<file path="src/rtl/surfturf_sched_pkg.sv">
// Shared frame-format constants for the SURF command scheduler.
// Payload widths fall back to the current rackbus widths when the rackbus header is not present.
`ifndef RACKBUS_RUNCMD_BITS
`define RACKBUS_RUNCMD_BITS 2
`endif
`ifndef RACKBUS_TRIG_BITS
`define RACKBUS_TRIG_BITS 15
`endif

package surfturf_sched_pkg;
    localparam int FRAME_W       = 18;
    localparam int TYPE_LSB      = 16;
    localparam int MARK_FLAG_BIT = 10;
    localparam int MARK_LSB      = 8;

    typedef enum logic [1:0] {
        FT_IDLE   = 2'b00,
        FT_RUNCMD = 2'b01,
        FT_TRIG   = 2'b10,
        FT_FW     = 2'b11
    } frame_type_e;

    // Bit positions inside the one-hot grant vector.
    localparam int GNT_RUNCMD = 0;
    localparam int GNT_TRIG   = 1;
    localparam int GNT_FW     = 2;
endpackage

</file>
<file path="src/rtl/surfturf_sched_arb.sv">
// Per-frame grant: runcmd > (starved fw) > trig > fw; one-hot, or all-zero for IDLE.
module surfturf_sched_arb
    import surfturf_sched_pkg::*;
(
    input  logic       runcmd_valid,
    input  logic       trig_valid,
    input  logic       fw_pending,
    input  logic       starved,
    output logic [2:0] grant
);
    always_comb begin
        grant = '0;
        if (runcmd_valid)
            grant[GNT_RUNCMD] = 1'b1;
        else if (starved && fw_pending)
            grant[GNT_FW] = 1'b1;
        else if (trig_valid)
            grant[GNT_TRIG] = 1'b1;
        else if (fw_pending)
            grant[GNT_FW] = 1'b1;
    end
endmodule

</file>
<file path="src/rtl/surfturf_cmd_scheduler.sv">
// Multiplexes runcmd, trig and fwupdate streams onto fixed-length rackbus command frames.
// Handshake: a transfer happens on an edge where tvalid & tready are both high; tready rises only on decide cycles and only with its tvalid high.
module surfturf_cmd_scheduler
    import surfturf_sched_pkg::*;
#(
    parameter int FRAME_LEN     = 8,
    parameter int FW_STARVE_MAX = 4,
    parameter int RUNCMD_BITS   = `RACKBUS_RUNCMD_BITS,
    parameter int TRIG_BITS     = `RACKBUS_TRIG_BITS
) (
    input  logic                   sysclk_i,
    input  logic                   sysclk_rst_i,
    input  logic                   en_i,
    input  logic [RUNCMD_BITS-1:0] runcmd_tdata,
    input  logic                   runcmd_tvalid,
    output logic                   runcmd_tready,
    input  logic [TRIG_BITS-1:0]   trig_tdata,
    input  logic                   trig_tvalid,
    output logic                   trig_tready,
    input  logic [7:0]             fw_tdata,
    input  logic                   fw_tvalid,
    output logic                   fw_tready,
    input  logic [1:0]             fw_mark_i,
    output logic                   fw_marked_o,
    output logic [FRAME_W-1:0]     frame_o,
    output logic                   frame_start_o
);
    localparam int             CNT_W      = (FRAME_LEN > 2) ? $clog2(FRAME_LEN) : 1;
    localparam logic [CNT_W-1:0] CNT_LAST = CNT_W'(FRAME_LEN - 1);
    localparam logic [3:0]     STARVE_MAX = 4'(FW_STARVE_MAX);

    logic [CNT_W-1:0]   cnt;
    logic [3:0]         starve_cnt;
    logic               decide;
    logic               fw_pending;
    logic               starved;
    logic [2:0]         grant;
    logic [FRAME_W-1:0] frame_next;

    // Reset is folded in so no tready can leak out while the block is held in reset.
    assign decide     = en_i && !sysclk_rst_i && (cnt == CNT_LAST);
    assign fw_pending = fw_tvalid || (fw_mark_i != 2'b00);
    assign starved    = (starve_cnt == STARVE_MAX);

    surfturf_sched_arb u_arb (
        .runcmd_valid (runcmd_tvalid),
        .trig_valid   (trig_tvalid),
        .fw_pending   (fw_pending),
        .starved      (starved),
        .grant        (grant)
    );

    assign runcmd_tready = decide && grant[GNT_RUNCMD];
    assign trig_tready   = decide && grant[GNT_TRIG];
    assign fw_tready     = decide && grant[GNT_FW] && fw_tvalid;
    // Data bytes go first; a mark frame is only sent when no byte is waiting.
    assign fw_marked_o   = decide && grant[GNT_FW] && !fw_tvalid;

    always_comb begin
        frame_next = '0;
        if (grant[GNT_RUNCMD]) begin
            frame_next[TYPE_LSB +: 2]     = FT_RUNCMD;
            frame_next[RUNCMD_BITS-1:0]   = runcmd_tdata;
        end else if (grant[GNT_TRIG]) begin
            frame_next[TYPE_LSB +: 2]     = FT_TRIG;
            frame_next[TRIG_BITS-1:0]     = trig_tdata;
        end else if (grant[GNT_FW]) begin
            frame_next[TYPE_LSB +: 2]     = FT_FW;
            if (fw_tvalid) begin
                frame_next[7:0]           = fw_tdata;
            end else begin
                frame_next[MARK_FLAG_BIT] = 1'b1;
                frame_next[MARK_LSB +: 2] = fw_mark_i;
            end
        end
    end

    always_ff @(posedge sysclk_i or posedge sysclk_rst_i) begin
        if (sysclk_rst_i) begin
            cnt           <= CNT_LAST;
            starve_cnt    <= '0;
            frame_o       <= '0;
            frame_start_o <= 1'b0;
        end else if (!en_i) begin
            cnt           <= CNT_LAST;
            frame_o       <= '0;
            frame_start_o <= 1'b0;
        end else if (decide) begin
            cnt           <= '0;
            frame_o       <= frame_next;
            frame_start_o <= 1'b1;
            if (grant[GNT_FW] || !fw_pending)
                starve_cnt <= '0;
            else if (!starved)
                starve_cnt <= starve_cnt + 4'd1;
        end else begin
            cnt           <= cnt + CNT_W'(1);
            frame_start_o <= 1'b0;
        end
    end
endmodule

</file>
<file path="config.mk">
export PLATFORM = ihp-sg13g2
export DESIGN_NAME = surfturf_cmd_scheduler
export DESIGN_NICKNAME = d
export VERILOG_FILES = /design/src/rtl/surfturf_sched_pkg.sv /design/src/rtl/surfturf_sched_arb.sv /design/src/rtl/surfturf_cmd_scheduler.sv
export SDC_FILE = /design/constraint.sdc
export NUM_CORES = 1
export LEC_CHECK = 0
export ABC_AREA = 0
export BUFFER_PORTS_ARGS = -buffer_cell sg13g2_buf_2
export CAP_MARGIN = 0
export CORE_MARGIN = 24
export CORE_UTILIZATION = 44
export CTS_CLUSTER_DIAMETER = 60
export DETAILED_ROUTE_END_ITERATION = 12
export PLACE_DENSITY_LB_ADDON = 0.2
export REMOVE_ABC_BUFFERS = 1
export SLEW_MARGIN = 40
export SYNTH_ARGS = -nofsm -noshare
export SYNTH_HDL_FRONTEND = slang
export SYNTH_HIERARCHICAL = 1
export SYNTH_SLANG_ARGS = --single-unit
</file>
<file path="constraint.sdc">
create_clock -name sysclk_i -period 1.27 [get_ports sysclk_i]
set_clock_uncertainty 0.05 [all_clocks]
set_input_delay 0.254 -clock sysclk_i [delete_from_list [all_inputs] [get_ports sysclk_i]]
set_output_delay 0.254 -clock sysclk_i [all_outputs]
set_load 0.1 [all_outputs]
</file>
# Yosys cells after proc, flatten, opt, wreduce, memory -nomap -nowiden
# Index checks and enable logic that the tools add are counted.
[word_totals]
register_bits = 26
input_bits = 33
out_inout_bits = 23
elab_cells = 50
[classes]
n_addsub = 2
n_eq_ne = 4
mux = 25
n_reduce_logical = 15
[op_table]
columns = ["operator", "n"]
rows = [
  ["18-bit two-way mux", 2],
  ["11-bit two-way mux", 2],
  ["13-bit two-way mux", 1],
  ["4-bit two-way mux", 3],
  ["2-bit two-way mux", 5],
  ["3-bit two-way mux", 3],
  ["1-bit logical AND", 8],
  ["1-bit two-way mux", 8],
  ["8-bit two-way mux", 1],
  ["4-bit by 1-bit adder with 4-bit output, second input constant", 1],
  ["4-bit by 3-bit == test with 1-bit output, second input constant", 1],
  ["2-bit by 1-bit inequality test with 1-bit output, second input constant", 2],
  ["3-bit by 1-bit adder with 3-bit output, second input constant", 1],
  ["3-bit == test, second input constant", 1],
  ["1-bit logical NOT", 3],
  ["3-bit AND reduction", 1],
  ["1-bit logical OR", 2],
  ["2-bit nonzero test", 1],
]

# Longest topological paths before layout
# Gate-level depths: netlist of the first run.
[logic_depth]
ltp_word = 11
depth_mapped = 8

# Modules after synthesis
# The synthesis of the first run kept the hierarchy.
[by_module_without_submodules]
columns = ["module", "instances", "cells_each", "area_per_inst_um2"]
rows = [
  ["surfturf_cmd_scheduler", 1, 132, 2244.3],
  ["surfturf_sched_arb", 1, 6, 49.0],
]

# Worst setup path after synthesis of the first run
# No wires, ideal clock.
[synth_path]
kind = "register -> output"
startpoint = "register starve_cnt[0]"
endpoint = "output fw_marked_o"
t_arrival_ns = 1.685
slack_ns = -0.719
stages_incl_launch_ff = 6
n_path_buf = 0
cell_sequence = "dfrbpq_1 nor4_1 inv_1 a21oi_1 inv_1 nor3_1"
[synth_via]
elab_chain_cells = 6
[synth_lines]
columns = ["item", "line_no", "text"]
rows = [
  ["from (decl)", "surfturf_cmd_scheduler.sv:33", "logic [3:0] starve_cnt;"],
  ["from (signal assigned)", "surfturf_cmd_scheduler.sv:95", "starve_cnt <= starve_cnt + 4'd1;"],
  ["4-bit by 3-bit == test with 1-bit output", "surfturf_cmd_scheduler.sv:43", "assign starved = (starve_cnt == STARVE_MAX);"],
  ["via starved", "surfturf_cmd_scheduler.sv:36", "logic starved;"],
  ["1-bit logical AND", "surfturf_sched_arb.sv:15", "else if (starved && fw_pending)"],
  ["1-bit two-way mux", "surfturf_sched_arb.sv:15", ""],
  ["2-bit two-way mux", "surfturf_sched_arb.sv:13", "if (runcmd_valid)"],
  ["via grant[2]", "surfturf_cmd_scheduler.sv:37", "logic [2:0] grant;"],
  ["1-bit logical AND (2 in series)", "surfturf_cmd_scheduler.sv:57", "assign fw_marked_o = decide && grant[GNT_FW] && !fw_tvalid;"],
  ["to (decl)", "surfturf_cmd_scheduler.sv:24", "output logic fw_marked_o,"],
]
# The timed path passes the listed nets, and every way through them passes these cells.

# Worst setup path after layout of the first run
[layout_path]
startpoint = "register cnt[0]"
endpoint = "output fw_tready"
[layout_via]
elab_chain_cells = 4
[layout_lines]
columns = ["item", "line_no", "text"]
rows = [
  ["from (decl)", "surfturf_cmd_scheduler.sv:32", "logic [CNT_W-1:0] cnt;"],
  ["from (signal assigned)", "surfturf_cmd_scheduler.sv:97", "cnt <= cnt + CNT_W'(1);"],
  ["3-bit == test", "surfturf_cmd_scheduler.sv:41", "assign decide = en_i && !sysclk_rst_i && (cnt == CNT_LAST);"],
  ["1-bit logical AND", "surfturf_cmd_scheduler.sv:41", ""],
  ["1-bit logical AND (2 in series)", "surfturf_cmd_scheduler.sv:55", "assign fw_tready = decide && grant[GNT_FW] && fw_tvalid;"],
  ["to (decl)", "surfturf_cmd_scheduler.sv:22", "output logic fw_tready,"],
]
# Every way passes these cells.

==> results of run 1 <==
==> cell usage in the layout, fill, tap and decap left out, drive strengths merged <==
cell	n
o21ai	11
a21o	2
tielo	1
buf	100
a21oi	15
xor2	1
mux2	1
xnor2	1
nand4	2
nand2b	5
nor2	4
nand2	13
nand3	2
nor4	2
a22oi	2
or2	2
dfrbpq	25
inv	21
a221oi	10
nor2b	3
and2	5
nor3	6
==> sequential cells by signal, summed over array words and instances, names as in the netlist <==
signal	cells
cnt	3
frame_o	17
starve_cnt	4
frame_start_o	1
==> tightest hold or removal path, delay by kind of cell <==
kind                   cells  cell delay (ns)
buffers and inverters      1             0.06
AOI/OAI and AO/OA          1             0.05
and+or+nand+nor            1             0.03
==> per-stage QoR <==
stage               utilization  worst slack, ns
global route              0.687           -0.166
detailed placement        0.635           -0.103
finish                    0.687          -0.0829
floorplan                     -           -0.719
CTS                       0.684           -0.100
global placement          0.635          -0.0444
==> per-layer routing <==
layer,track usage,vias to the layer above
Metal5,0,-
Metal4,0,0
Metal3,0.0843,26
Metal2,0.156,562
Metal1,-,686
==> final cells by class <==
cell class / count / area [um2]
clock buffers: 5 / 72.6
clock inverters: 3 / 16.3
fillers: 239 / 1530
inverters: 18 / 109
multi-input cells: 87 / 931
flip-flops and latches: 25 / 1230
tie cells: 1 / 7.26
repair buffers: 95 / 1000
==> logic make-up after synthesis <==
family                 after synthesis  share of synthesized area
other                                1                    0.00316
buffers and inverters               25                     0.0791
XOR/XNOR                             2                     0.0127
flip-flops                          25                      0.534
multiplexers                         1                    0.00791
AND/OR/NAND/NOR                     44                      0.176
AO/OA/AOI/OAI                       40                      0.187
==> how the worst max path moves through the flow <==
| stage | to | slack (ns) | cells after the start |
|---|---|---|---|
| after floorplan | fw_marked_o | -0.72 | 5 |
| after global placement | frame_o[6] | -0.04 | 10 |
| after detailed placement | frame_o[4] | -0.10 | 10 |
| after CTS | fw_tready | -0.1 | 8 |
| after global routing | fw_tready | -0.17 | 7 |
| final | fw_tready | -0.08 | 6 |
==> repair_timing <==
action / 4_1_cts / 5_1_grt
setup buffers: 8 / 0
gates resized for setup: 15 / 5
pin swaps: 7 / 5
endpoints found under the setup margin: 15 / 20
==> report_power, final <==
part | total (W) | internal, W | switching [W]
registers | 0.00121 | 0.00118 | 0.0000314
logic | 0.000519 | 0.000169 | 0.000350
clock network | 0.000325 | 0.000153 | 0.000172
==> impl_summary.md, run 1 <==
Setup path
The critical path goes through nor4_2, nand2_2, buf_4, nor3_2, buf_2, buf_16. The element type at the critical path end is an output port. The data arrival time at the worst-slack endpoint is 1.05 ns.

The data required time at the worst endpoint is 0.97 ns. The depth of the most critical reg-to-reg path is 8. The worst setup path is launched from a flop. In this run the critical register-to-register path is launched from starve_cnt[3]. The internal reg-to-reg setup slack is 0 ns. The class of the most critical setup path is flop to output port.

The cell at the slowest stage of the critical path is sg13g2_dfrbpq_2. The cell class contributing the biggest share of worst-path delay is simple AND/OR/NAND/NOR gates. Together, buffers and inverters on the worst path number 3.

Tracing the worst setup path back leads to its startpoint at cnt[0]. Along the worst path, the maximum fanout reaches 3. The critical register-to-register path endpoint is frame_o[3].

On the worst path, the slowest cell contributes a delay of 0.19 ns.

Timing
The slew at the pin with the worst max-slew slack is 0.223 ns. The clock period minus final worst setup slack is 1.35 ns. The number of failing hold endpoints at the final stage is 0.

The maximum operating frequency is 0.739 GHz. Across all hold checks on the routed design, the worst slack comes to 0.181 ns. The setup TNS after final layout is -0.201 ns.

The number of failing setup endpoints in the final timing report is 5. Dividing the final minimum period by the clock period gives 1.07. The count of pins over their slew limit is 0. The number of max-fanout violations in the final report was 0. The final worst setup slack is -0.0829 ns. Setup repair after global routing could not meet its margin everywhere.

The relative slew slack is 0.911.

Floorplan
The starting density of the core is 0.468. The number of core rows is 18. The overall die area is 14,400 um2. The die is 120 um wide.

The number of well taps is 0. The area of the core is 4900 um2. The height of the chip is 120 um. The number of I/O pins is 56.

CTS
The insertion delay to the later sink of the worst-skew pair is 0.19 ns. The total number of H-tree levels is 2. The clock tree buffer depth is 2. After clock tree synthesis, the clock-pin slew on the worst setup and hold paths is 0.05 ns. Buffers inserted during clock tree synthesis total 5.

The clock net in this run drives a total of 25 sinks. The CTS tree is done. The root buffer cell chosen for the clock tree is sg13g2_buf_4. The hold buffer count at CTS is 0.

Finish
The fraction of final layout cells sized beyond drive strength 1 is 0.389. From synthesis to final layout, the design area changed by 46.8%. The number of antenna diodes in the final layout is 0. The final standard cell area without fillers is 3370 um2. The net total in the final layout is 266. The final cell count without fillers is 234.

Synth
For this run, the register share of the synthesized area comes to 0.534. Counting instances in the post-synthesis netlist gives the leading cell types as 25 x sg13g2_dfrbpq_1, 17 x sg13g2_inv_1, 15 x sg13g2_a21oi_1, 11 x sg13g2_nand2_1, 11 x sg13g2_o21ai_1. Synthesis inferred 25 register bits. The cell area that synthesis handed to floorplanning was 2290 um2. The number of warning messages in the yosys log is 4. Synthesis handed over a netlist of 138 instances. The share of the synthesized area in the top cell type is 0.534.

Dividing the synthesized area by the synthesized cell count gives 16.6 um2. By instance count, the leading cell after synthesis is sg13g2_dfrbpq_1. The dominant synthesized flop cell is sg13g2_dfrbpq_1. Of all cell types, the one taking the most synthesized area is sg13g2_dfrbpq_1. The number of different library cells used by synthesis comes to 29. By area the synthesized netlist is led by sg13g2_dfrbpq_1 53%, sg13g2_a221oi_1 6.3%, sg13g2_a21oi_1 5.9%, sg13g2_o21ai_1 4.4%, sg13g2_inv_1 4.0%.

Global routing
The number of antenna violations at the first check in global routing came to 0. The total routing usage reported by global routing is 0.0581. The overall overflow remaining after global route is 0. Entering global routing, the biggest net connects 9 pins.

The first-pass GRT wire length is 8990 um. The number of global-route vias before repair is 1,328.

Routing
The detailed-routed wire length on Metal4 is 143 um. The detailed-route wire length is 5940 um. The count of routing violations after the opening detailed-route iteration is 128. Detailed routing inserted a total of 1,274 vias. The first detailed-routing pass ran for 4 iterations.

Once detail routing completed, the nets flagged for antenna violations numbered 0. After detailed routing, the wire length on Metal2 is 3250 um. The detailed router used layers up to and including Metal4. Using the TritonRoute via totals, the vias-per-cell ratio works out to 5.44. The post-route DRC violation count is 0. The routed length on Metal3 is 2540 um. Dividing the detail-routed wire length by the instance count gives 25.4 um.

Placement
The post-placement cell area is 3110 um2. The count of buffers added on input and output ports is 54. The half-perimeter wire length after detailed placement is 4790 um. The routability-driven placement congestion ratio is 0.584. The number of placed instances, taps included is 218.

Hold path
The launch instance of the worst min-delay path is trig_tdata[13]. The number of cells traversed by the worst hold path is 3. The kind of path behind the tightest hold check is input pin to flop. The hold-critical path endpoint is frame_o[13].

Job
The number of maximum-capacitance violations is 0.

Status
The run finished, with violations left. The checks that failed: negative setup slack.

Power and ir drop
In this run the power density over the cells is 609 nW/um2. Power comes to 0.00205 W. In this run the static leakage power is 124 nW. The peak supply drop is 15.4 mV.
Power figures use the tool's default switching activity.
==> inputs of run 2 (changes only) <==
--- a/config.mk
+++ b/config.mk
@@ -17,5 +17,4 @@
 export SLEW_MARGIN = 40
 export SYNTH_ARGS = -nofsm -noshare
 export SYNTH_HDL_FRONTEND = slang
-export SYNTH_HIERARCHICAL = 1
 export SYNTH_SLANG_ARGS = --single-unit
==> impl_summary.md, run 2 <==
Floorplan
The flow inserted 0 tap cells. The height of the chip is 118 um. The overall die area is 14,000 um2. The number of I/O pins is 56.

The initial utilization of the core area, before any placement, comes to 0.483. The region available for standard cell placement spans 4500 um2. The horizontal die dimension is 118 um. The number of core rows is 17.

Finish
The library cell used most frequently in the layout, excluding fill and tap cells, is sg13g2_buf_2. The repair_antennas step left the layout with diodes totalling 0. In the final layout, the share of cells above drive strength 1 is 0.381. Relative to the synthesized area, the layout overhead comes to 49.6%.

The filler cells instantiated in the layout total 218. Ranked by flip-flop count, first place goes to frame_o. The finished cells cover 3250 um2. For this run, the post-layout net count is 247. The register with the most flip-flops in the layout has 17 of them. The largest registers in the layout are frame_o (17), starve_cnt (4), cnt (3). The library cells used most frequently in the layout, excluding fill and tap cells, are 56 x sg13g2_buf_2, 24 x sg13g2_dfrbpq_1, 20 x sg13g2_buf_1.

Timing
The maximum operating frequency is 0.716 GHz. The tightest hold path in the finished design has a slack of 0.195 ns. The number of failing hold endpoints at the final stage is 0. The number of max-fanout violations in the final report came to 0. Setup violations remaining at the end of the flow were counted as 4. The final worst setup slack is -0.126 ns.

The clock period minus final worst setup slack is 1.40 ns. The slew at the pin with the worst max-slew slack is 0.223 ns. Setup repair after global routing could not meet its margin everywhere. The count of pins over their slew limit is 0.

The worst pin sits at a relative slew slack of 0.911. Dividing the final minimum period by the clock period gives 1.10.

Synth
For this run, the number of Yosys warnings is 1. For this run, the register share of the synthesized area comes to 0.564. The dominant synthesized flop cell is sg13g2_dfrbpq_1.

Yosys instantiated no cell more often than sg13g2_dfrbpq_1. The synthesized netlist occupies a cell area of 2170 um2. The post-synthesis register bit count is 25. Synthesis produced 127 cells.

Synthesis instantiated 26 different standard cells from the library. Each instance of the synthesized netlist takes up on average 17.1 um2. The cell type with the largest total area after synthesis is sg13g2_dfrbpq_1.

Ranked by total cell area, the synthesized netlist is headed by sg13g2_dfrbpq_1 56%, sg13g2_a22oi_1 8.5%, sg13g2_nand2_1 6.3%, sg13g2_o21ai_1 4.2%, sg13g2_nor4_2 3.0%. Sorting the synthesized cells by how often they occur yields 25 x sg13g2_dfrbpq_1, 19 x sg13g2_nand2_1, 17 x sg13g2_a22oi_1, 10 x sg13g2_inv_1, 10 x sg13g2_o21ai_1. The share of the synthesized area in the top cell type is 0.564.

Placement
The post-placement cell area is 2990 um2. The routability-driven placement congestion ratio is 0.573. Summed over all nets, the half-perimeter wirelength after detailed placement is 4550 um. The quantity of I/O buffers inserted on ports is 54. The setup slack at placement is -0.113 ns.

Global routing
The number of global-route vias before repair is 1,257. The number of antenna violations at the first check in global routing is 0. The overall overflow remaining after global route is 0. For this run, the total global-route usage over all layers was measured as 0.0539. The pin count of the biggest net entering global routing is 9.

The first-pass GRT wire length is 8280 um.

Setup path
The class of the most critical setup path is flop to output port. The nature of the critical path startpoint is a flop. The largest driver fanout on the critical path is 2.

The worst setup path is captured at an output port. The worst flop-to-flop path startpoint is cnt[0]. The worst register-to-register path ends at frame_o[6]. The critical path endpoint is fw_marked_o.

The data arrival time at the worst-slack endpoint is 1.09 ns. For the worst flop-to-flop path, the logic depth is 9. The worst register-to-register path has a setup slack of 0.04 ns. For the worst setup path, the data required time is 0.97 ns.

The launching element of the worst setup path is cnt[0].

Job
The number of maximum-capacitance violations is 0.

Routing
The routed design has 5530 um of wire. The count of routing violations after the opening detailed-route iteration is 76. The length of the first detailed-routing pass in iterations is 4. The ratio of routed vias to standard cells is 5.76. Detailed routing inserted a total of 1,239 vias. In the routed design, unresolved DRC markers number 0. In this run the remaining antenna-violating nets after routing total 0. The routed length per instance is 25.7 um.

CTS
For the worst-skew pair, the clock arrives at the later sink with an insertion delay of 0.19 ns. The number of buffers created by CTS is 5. The total number of H-tree levels is 2.

The tree built by TritonCTS fans out to 25 sinks. The CTS tree is done. The clock passes through at most 2 buffers. After clock tree synthesis, the clock-pin slew on the worst setup and hold paths is 0.05 ns. The root buffer cell is sg13g2_buf_4.

Power and ir drop
The peak supply drop is 3.97 mV. The power per cell area is 580 nW/um2. The total power draw is 0.00189 W.

The leakage power figure is 104 nW.

Status
The checks that failed: negative setup slack. The flow ran to the end, but the final reports show violations.

Hold path
The tightest min-delay check is of the input pin to flop type.
==> run 2: changes by cell type after synthesis, sizes merged, moves of 2 or more <==
cell,change
nor2,+2
nor4,+3
a21oi,-9
nor3,-2
or2,-2
a22oi,+15
nand2b,-4
nand2,+7
inv,-8
nand4,-2
buf,-2
a221oi,-10
==> run 2: metal layers <==
layer	share of wire	global-route usage	wire [um]
Metal3	0.46	0.0878	2560
Metal2	0.52	0.133	2890
Metal4	0.015	0	84
Metal5	0	0	0
==> run 2: worst max-delay path, cell delays in order (launching register included) <==
cell and delay (ns):
sg13g2_dfrbpq_2 0.19, sg13g2_nor4_2 0.16, sg13g2_nand2_2 0.11, sg13g2_nor4_2 0.17, sg13g2_and2_2 0.16, sg13g2_buf_16 0.10
==> run 2: per-stage QoR <==
stage | std cells | TNS [ns] | util
floorplan | 122 | -14.16 | -
CTS | 214 | -0.445 | 0.707
global route | 215 | -0.722 | 0.722
global placement | 201 | -1.18 | 0.664
finish | 215 | -0.440 | 0.722
detailed placement | 201 | -1.76 | 0.664
==> run 2: worst min path at each step <==
stage | startpoint | to | slack (ns) | depth (start not counted)
global placement | frame_o[6] | frame_o[6] | 0.22 | 2
finish | trig_tdata[14] | frame_o[14] | 0.19 | 3
floorplan | cnt[0] | cnt[0] | 0.22 | 1
CTS | trig_tdata[14] | frame_o[14] | 0.19 | 3
global route | fw_tdata[3] | frame_o[3] | 0.19 | 3
detailed placement | frame_o[5] | frame_o[5] | 0.22 | 2
==> run 2: cells by family (layout without fill, tap and decap cells) <==
logic type | Yosys count | after routing | synth area share
other | 1 | 1 | 0.00334
DFF | 25 | 25 | 0.564
and+or+nand+nor | 49 | 49 | 0.211
AOI/OAI and AO/OA | 34 | 34 | 0.158
buffers and inverters | 15 | 103 | 0.0426
xor gates and xnor gates | 2 | 2 | 0.0134
muxes | 1 | 1 | 0.00835
==> run 2: power breakdown <==
part	total, W	switching [W]	internal [W]
Sequential	0.00118	0.0000329	0.00115
Combinational	0.000378	0.000237	0.000140
Clock	0.000325	0.000172	0.000153
==> run 2: final cells by class <==
| cell class | instances | area [um2] | share of cell area |
|---|---|---|---|
| flip-flops and latches | 25 | 1230 | 0.377 |
| inverters | 10 | 54.4 | 0.0167 |
| repair buffers | 85 | 996 | 0.306 |
| multi-input cells | 86 | 878 | 0.270 |
| clock buffers | 5 | 72.6 | 0.0223 |
| clock inverters | 3 | 16.3 | 0.00502 |
| tie cells | 1 | 7.26 | 0.00223 |
==> run 2: what timing repair did <==
item                       CTS  global route
setup buffers                5             1
setup endpoints to repair    6            21
gates resized for setup     13             5
pin swaps                    7             2
hold buffers                 0             0
==> inputs of run 3 (changes only) <==
--- a/config.mk
+++ b/config.mk
@@ -18,3 +18,4 @@
 export SYNTH_ARGS = -nofsm -noshare
 export SYNTH_HDL_FRONTEND = slang
 export SYNTH_SLANG_ARGS = --single-unit
+export TNS_END_PERCENT = 5
==> impl_summary.md, run 3 (synthesis gave the netlist of run 2 again) <==
Floorplan
From bottom edge to top edge, the die measures 118 um. The die covers 14,000 um2. The initial utilization of the core area, before any placement, comes to 0.483. The floorplan has 17 rows. The number of I/O pins is 56. The area of the core is 4500 um2. The horizontal die dimension is 118 um. The number of well taps is 0.

Global routing
The pin count of the biggest net entering global routing is 9. In the global route stage, Metal4 resource usage came out at 0. The Metal2 usage is 0.132.

The number of global-route vias before repair came to 1,249. The overall overflow remaining after global route is 0. The first global-routing pass estimated 8240 um of wire.

The global routing Metal3 resource utilization is 0.0881. After global routing, the most crowded layer is Metal2. The total routing usage reported by global routing is 0.0538. The number of antenna violations at the first check in global routing is 0.

Setup path
The data arrival time at the worst-slack endpoint is 1.09 ns. The worst setup path is launched from a flop. The element type at the critical path end is an output port. The data required time at the worst endpoint is 0.97 ns. On the critical path, the stage with the largest delay is an instance of sg13g2_dfrbpq_2. On the worst path, the slowest cell contributes a delay of 0.19 ns.

The class of the most critical setup path is flop to output port. The largest driver fanout on the critical path is 5. Walking the worst path, the cells encountered are nor4_2, nand2_2, buf_8, nor4_2, buf_8, buf_16.

Finish
In the layout the commonest cells are 53 x sg13g2_buf_2, 24 x sg13g2_dfrbpq_1, 20 x sg13g2_buf_1. Counting flops per register, the top entry is frame_o. The number of diodes is 0. In the final layout, the share of cells above drive strength 1 is 0.371. In the final layout, the registers with the most flip-flops are frame_o (17), starve_cnt (4), cnt (3). The number of filler cells placed in the layout is 215. The register with the most flip-flops in the layout has 17 of them. At the end of the flow, the number of nets in the layout was 245. The area overhead of the layout relative to synthesis is 49.2%. The library cell used most frequently in the layout, excluding fill and tap cells, is sg13g2_buf_2. Excluding fillers, the count of instances in the completed layout stands at 213.

Routing
In the routed design, unresolved DRC markers number 0. For this block, the initial DRC count from the detailed router was 64. The routed length per instance is 25.9 um. After detailed routing, the Metal3 layer carries 2570 um of wire. The ratio of routed vias to standard cells is 5.83.

The number of vias after detailed routing is 1,241. The pre-antenna-repair detailed-routing pass consisted of 4 iterations. The final layout contains routed wiring with a total length of 5520 um. The detail route stage leaves a number of antenna-violating nets equal to 0. The detailed-routed wire length on Metal4 is 147 um. In the final routing, the length of wire on Metal2 measures 2810 um.

Timing
The number of failing setup endpoints in the final timing report is 4. The number of failing hold endpoints at the final stage is 0. The portion of the clock cycle consumed by the worst path in the final layout is 1.10. Measured against its own limit, the worst slew margin works out to 0.911. The setup TNS after final layout is -0.408 ns. The number of max-fanout violations in the final report came to 0. The count of pins over their slew limit was 0. Static timing analysis puts the maximum clock frequency at 0.719 GHz.

For the pin with the worst max-slew slack, the measured transition is 0.223 ns. Across all setup checks in the final design, the least slack found is -0.121 ns. Setup repair after global routing could not meet its margin everywhere. The clock period minus final worst setup slack is 1.39 ns.

CTS
TritonCTS built the clock tree. The number of buffers created by CTS is 5. After clock tree synthesis, the clock-pin slew on the worst setup and hold paths is 0.05 ns. The clock tree buffer depth is 2.

The insertion delay to the later sink of the worst-skew pair is 0.19 ns. Clock tree synthesis selected as its root buffer the cell sg13g2_buf_4. The total number of clock tree sinks is 25. In this run the number of H-tree levels came out at 2.

Power and ir drop
Internal power comes to 0.00145 W. Of the total power, the clock network draws 0.172. The analysis attributes to net switching a power of 0.000442 W. The power per cell area is 582 nW/um2. Summed over all cells, the static leakage comes to 104 nW. The switching portion of total power is 0.234. The share of total power dissipated in sequential elements is 0.626. The share of power burned in combinational logic is 0.201.

Across the VDD grid, the largest voltage drop is 3.97 mV.

Placement
The congestion estimate from routability-driven global placement came to 0.573. The setup slack at placement is -0.113 ns. The wire-length estimate of the detail-placed layout is 4550 um.

After detailed placement, the design holds a cell count of 201. During placement, the flow inserted port buffers numbering 54.

Hold path
In this run the worst hold path is classified as input pin to flop.

Status
The run finished, with violations left. The final reports fail on negative setup slack.

Job
The tool flagged a number of max-cap violations equal to 0.
[run 3: changes by cell type in the layout (fill, tap and decap cells not counted), sizes merged]
cell  delta
buf      -2
[run 3: cell type report]
class | instances | area, um2 | area share
repair buffers | 83 | 992 | 0.306
clock inverters | 3 | 16.3 | 0.00503
flip-flops and latches | 25 | 1230 | 0.378
tie cells | 1 | 7.26 | 0.00224
inverters | 10 | 54.4 | 0.0168
multi-input cells | 86 | 875 | 0.270
clock buffers | 5 | 72.6 | 0.0224
[run 3: through the flow]
step,total power [W],util,area (um2),hold WS [ns]
2_1_floorplan,0.00141,-,2140,0.221
3_3_place_gp,0.00153,0.664,2990,0.219
3_5_place_dp,0.00154,0.664,2990,0.224
4_1_cts,0.00188,0.699,3150,0.188
5_1_grt,0.00196,0.720,3240,0.191
6_report,0.00189,0.720,3240,0.193
[run 3: timing repair]
action	4_1_cts	5_1_grt
setup buffers	3	1
pin swaps	5	2
setup endpoints to repair	6	17
hold buffers	0	0
gates resized for setup	10	6
[run 3: critical path, delay by kind of cell (launching register included)]
kind | cells | cell delay [ns]
flops | 1 | 0.19
simple gates | 3 | 0.39
buf+inv | 3 | 0.30
[run 3: path summary, 6_finish.rpt]
kind / start / end / slack, ns / depth (start not counted)
max: cnt[0] / trig_tready / -0.12 / 6
min: trig_tdata[14] / frame_o[14] / 0.19 / 3
max reg2reg: cnt[0] / frame_o[6] / 0.04 / 9
min reg2reg: frame_o[4] / frame_o[4] / 0.24 / 2
max in group asynchronous: sysclk_rst_i / frame_o[11] / 0.56 / 3
min in group asynchronous: sysclk_rst_i / cnt[2] / 0.32 / 2
[run 3: metal layers]
metal   up-vias  share of wire
Metal5        -              0
Metal4        0          0.027
Metal3       26           0.47
Metal2      576           0.51
Metal1      639              -
[run 3: power groups by stage]
stage	sequential [W]	combinational (W)	clock (W)
floorplan	0.00128	0.000130	0
global placement	0.00119	0.000343	0
finish	0.00118	0.000380	0.000325
detailed placement	0.00119	0.000352	0
global route	0.00119	0.000405	0.000369
CTS	0.00118	0.000368	0.000334
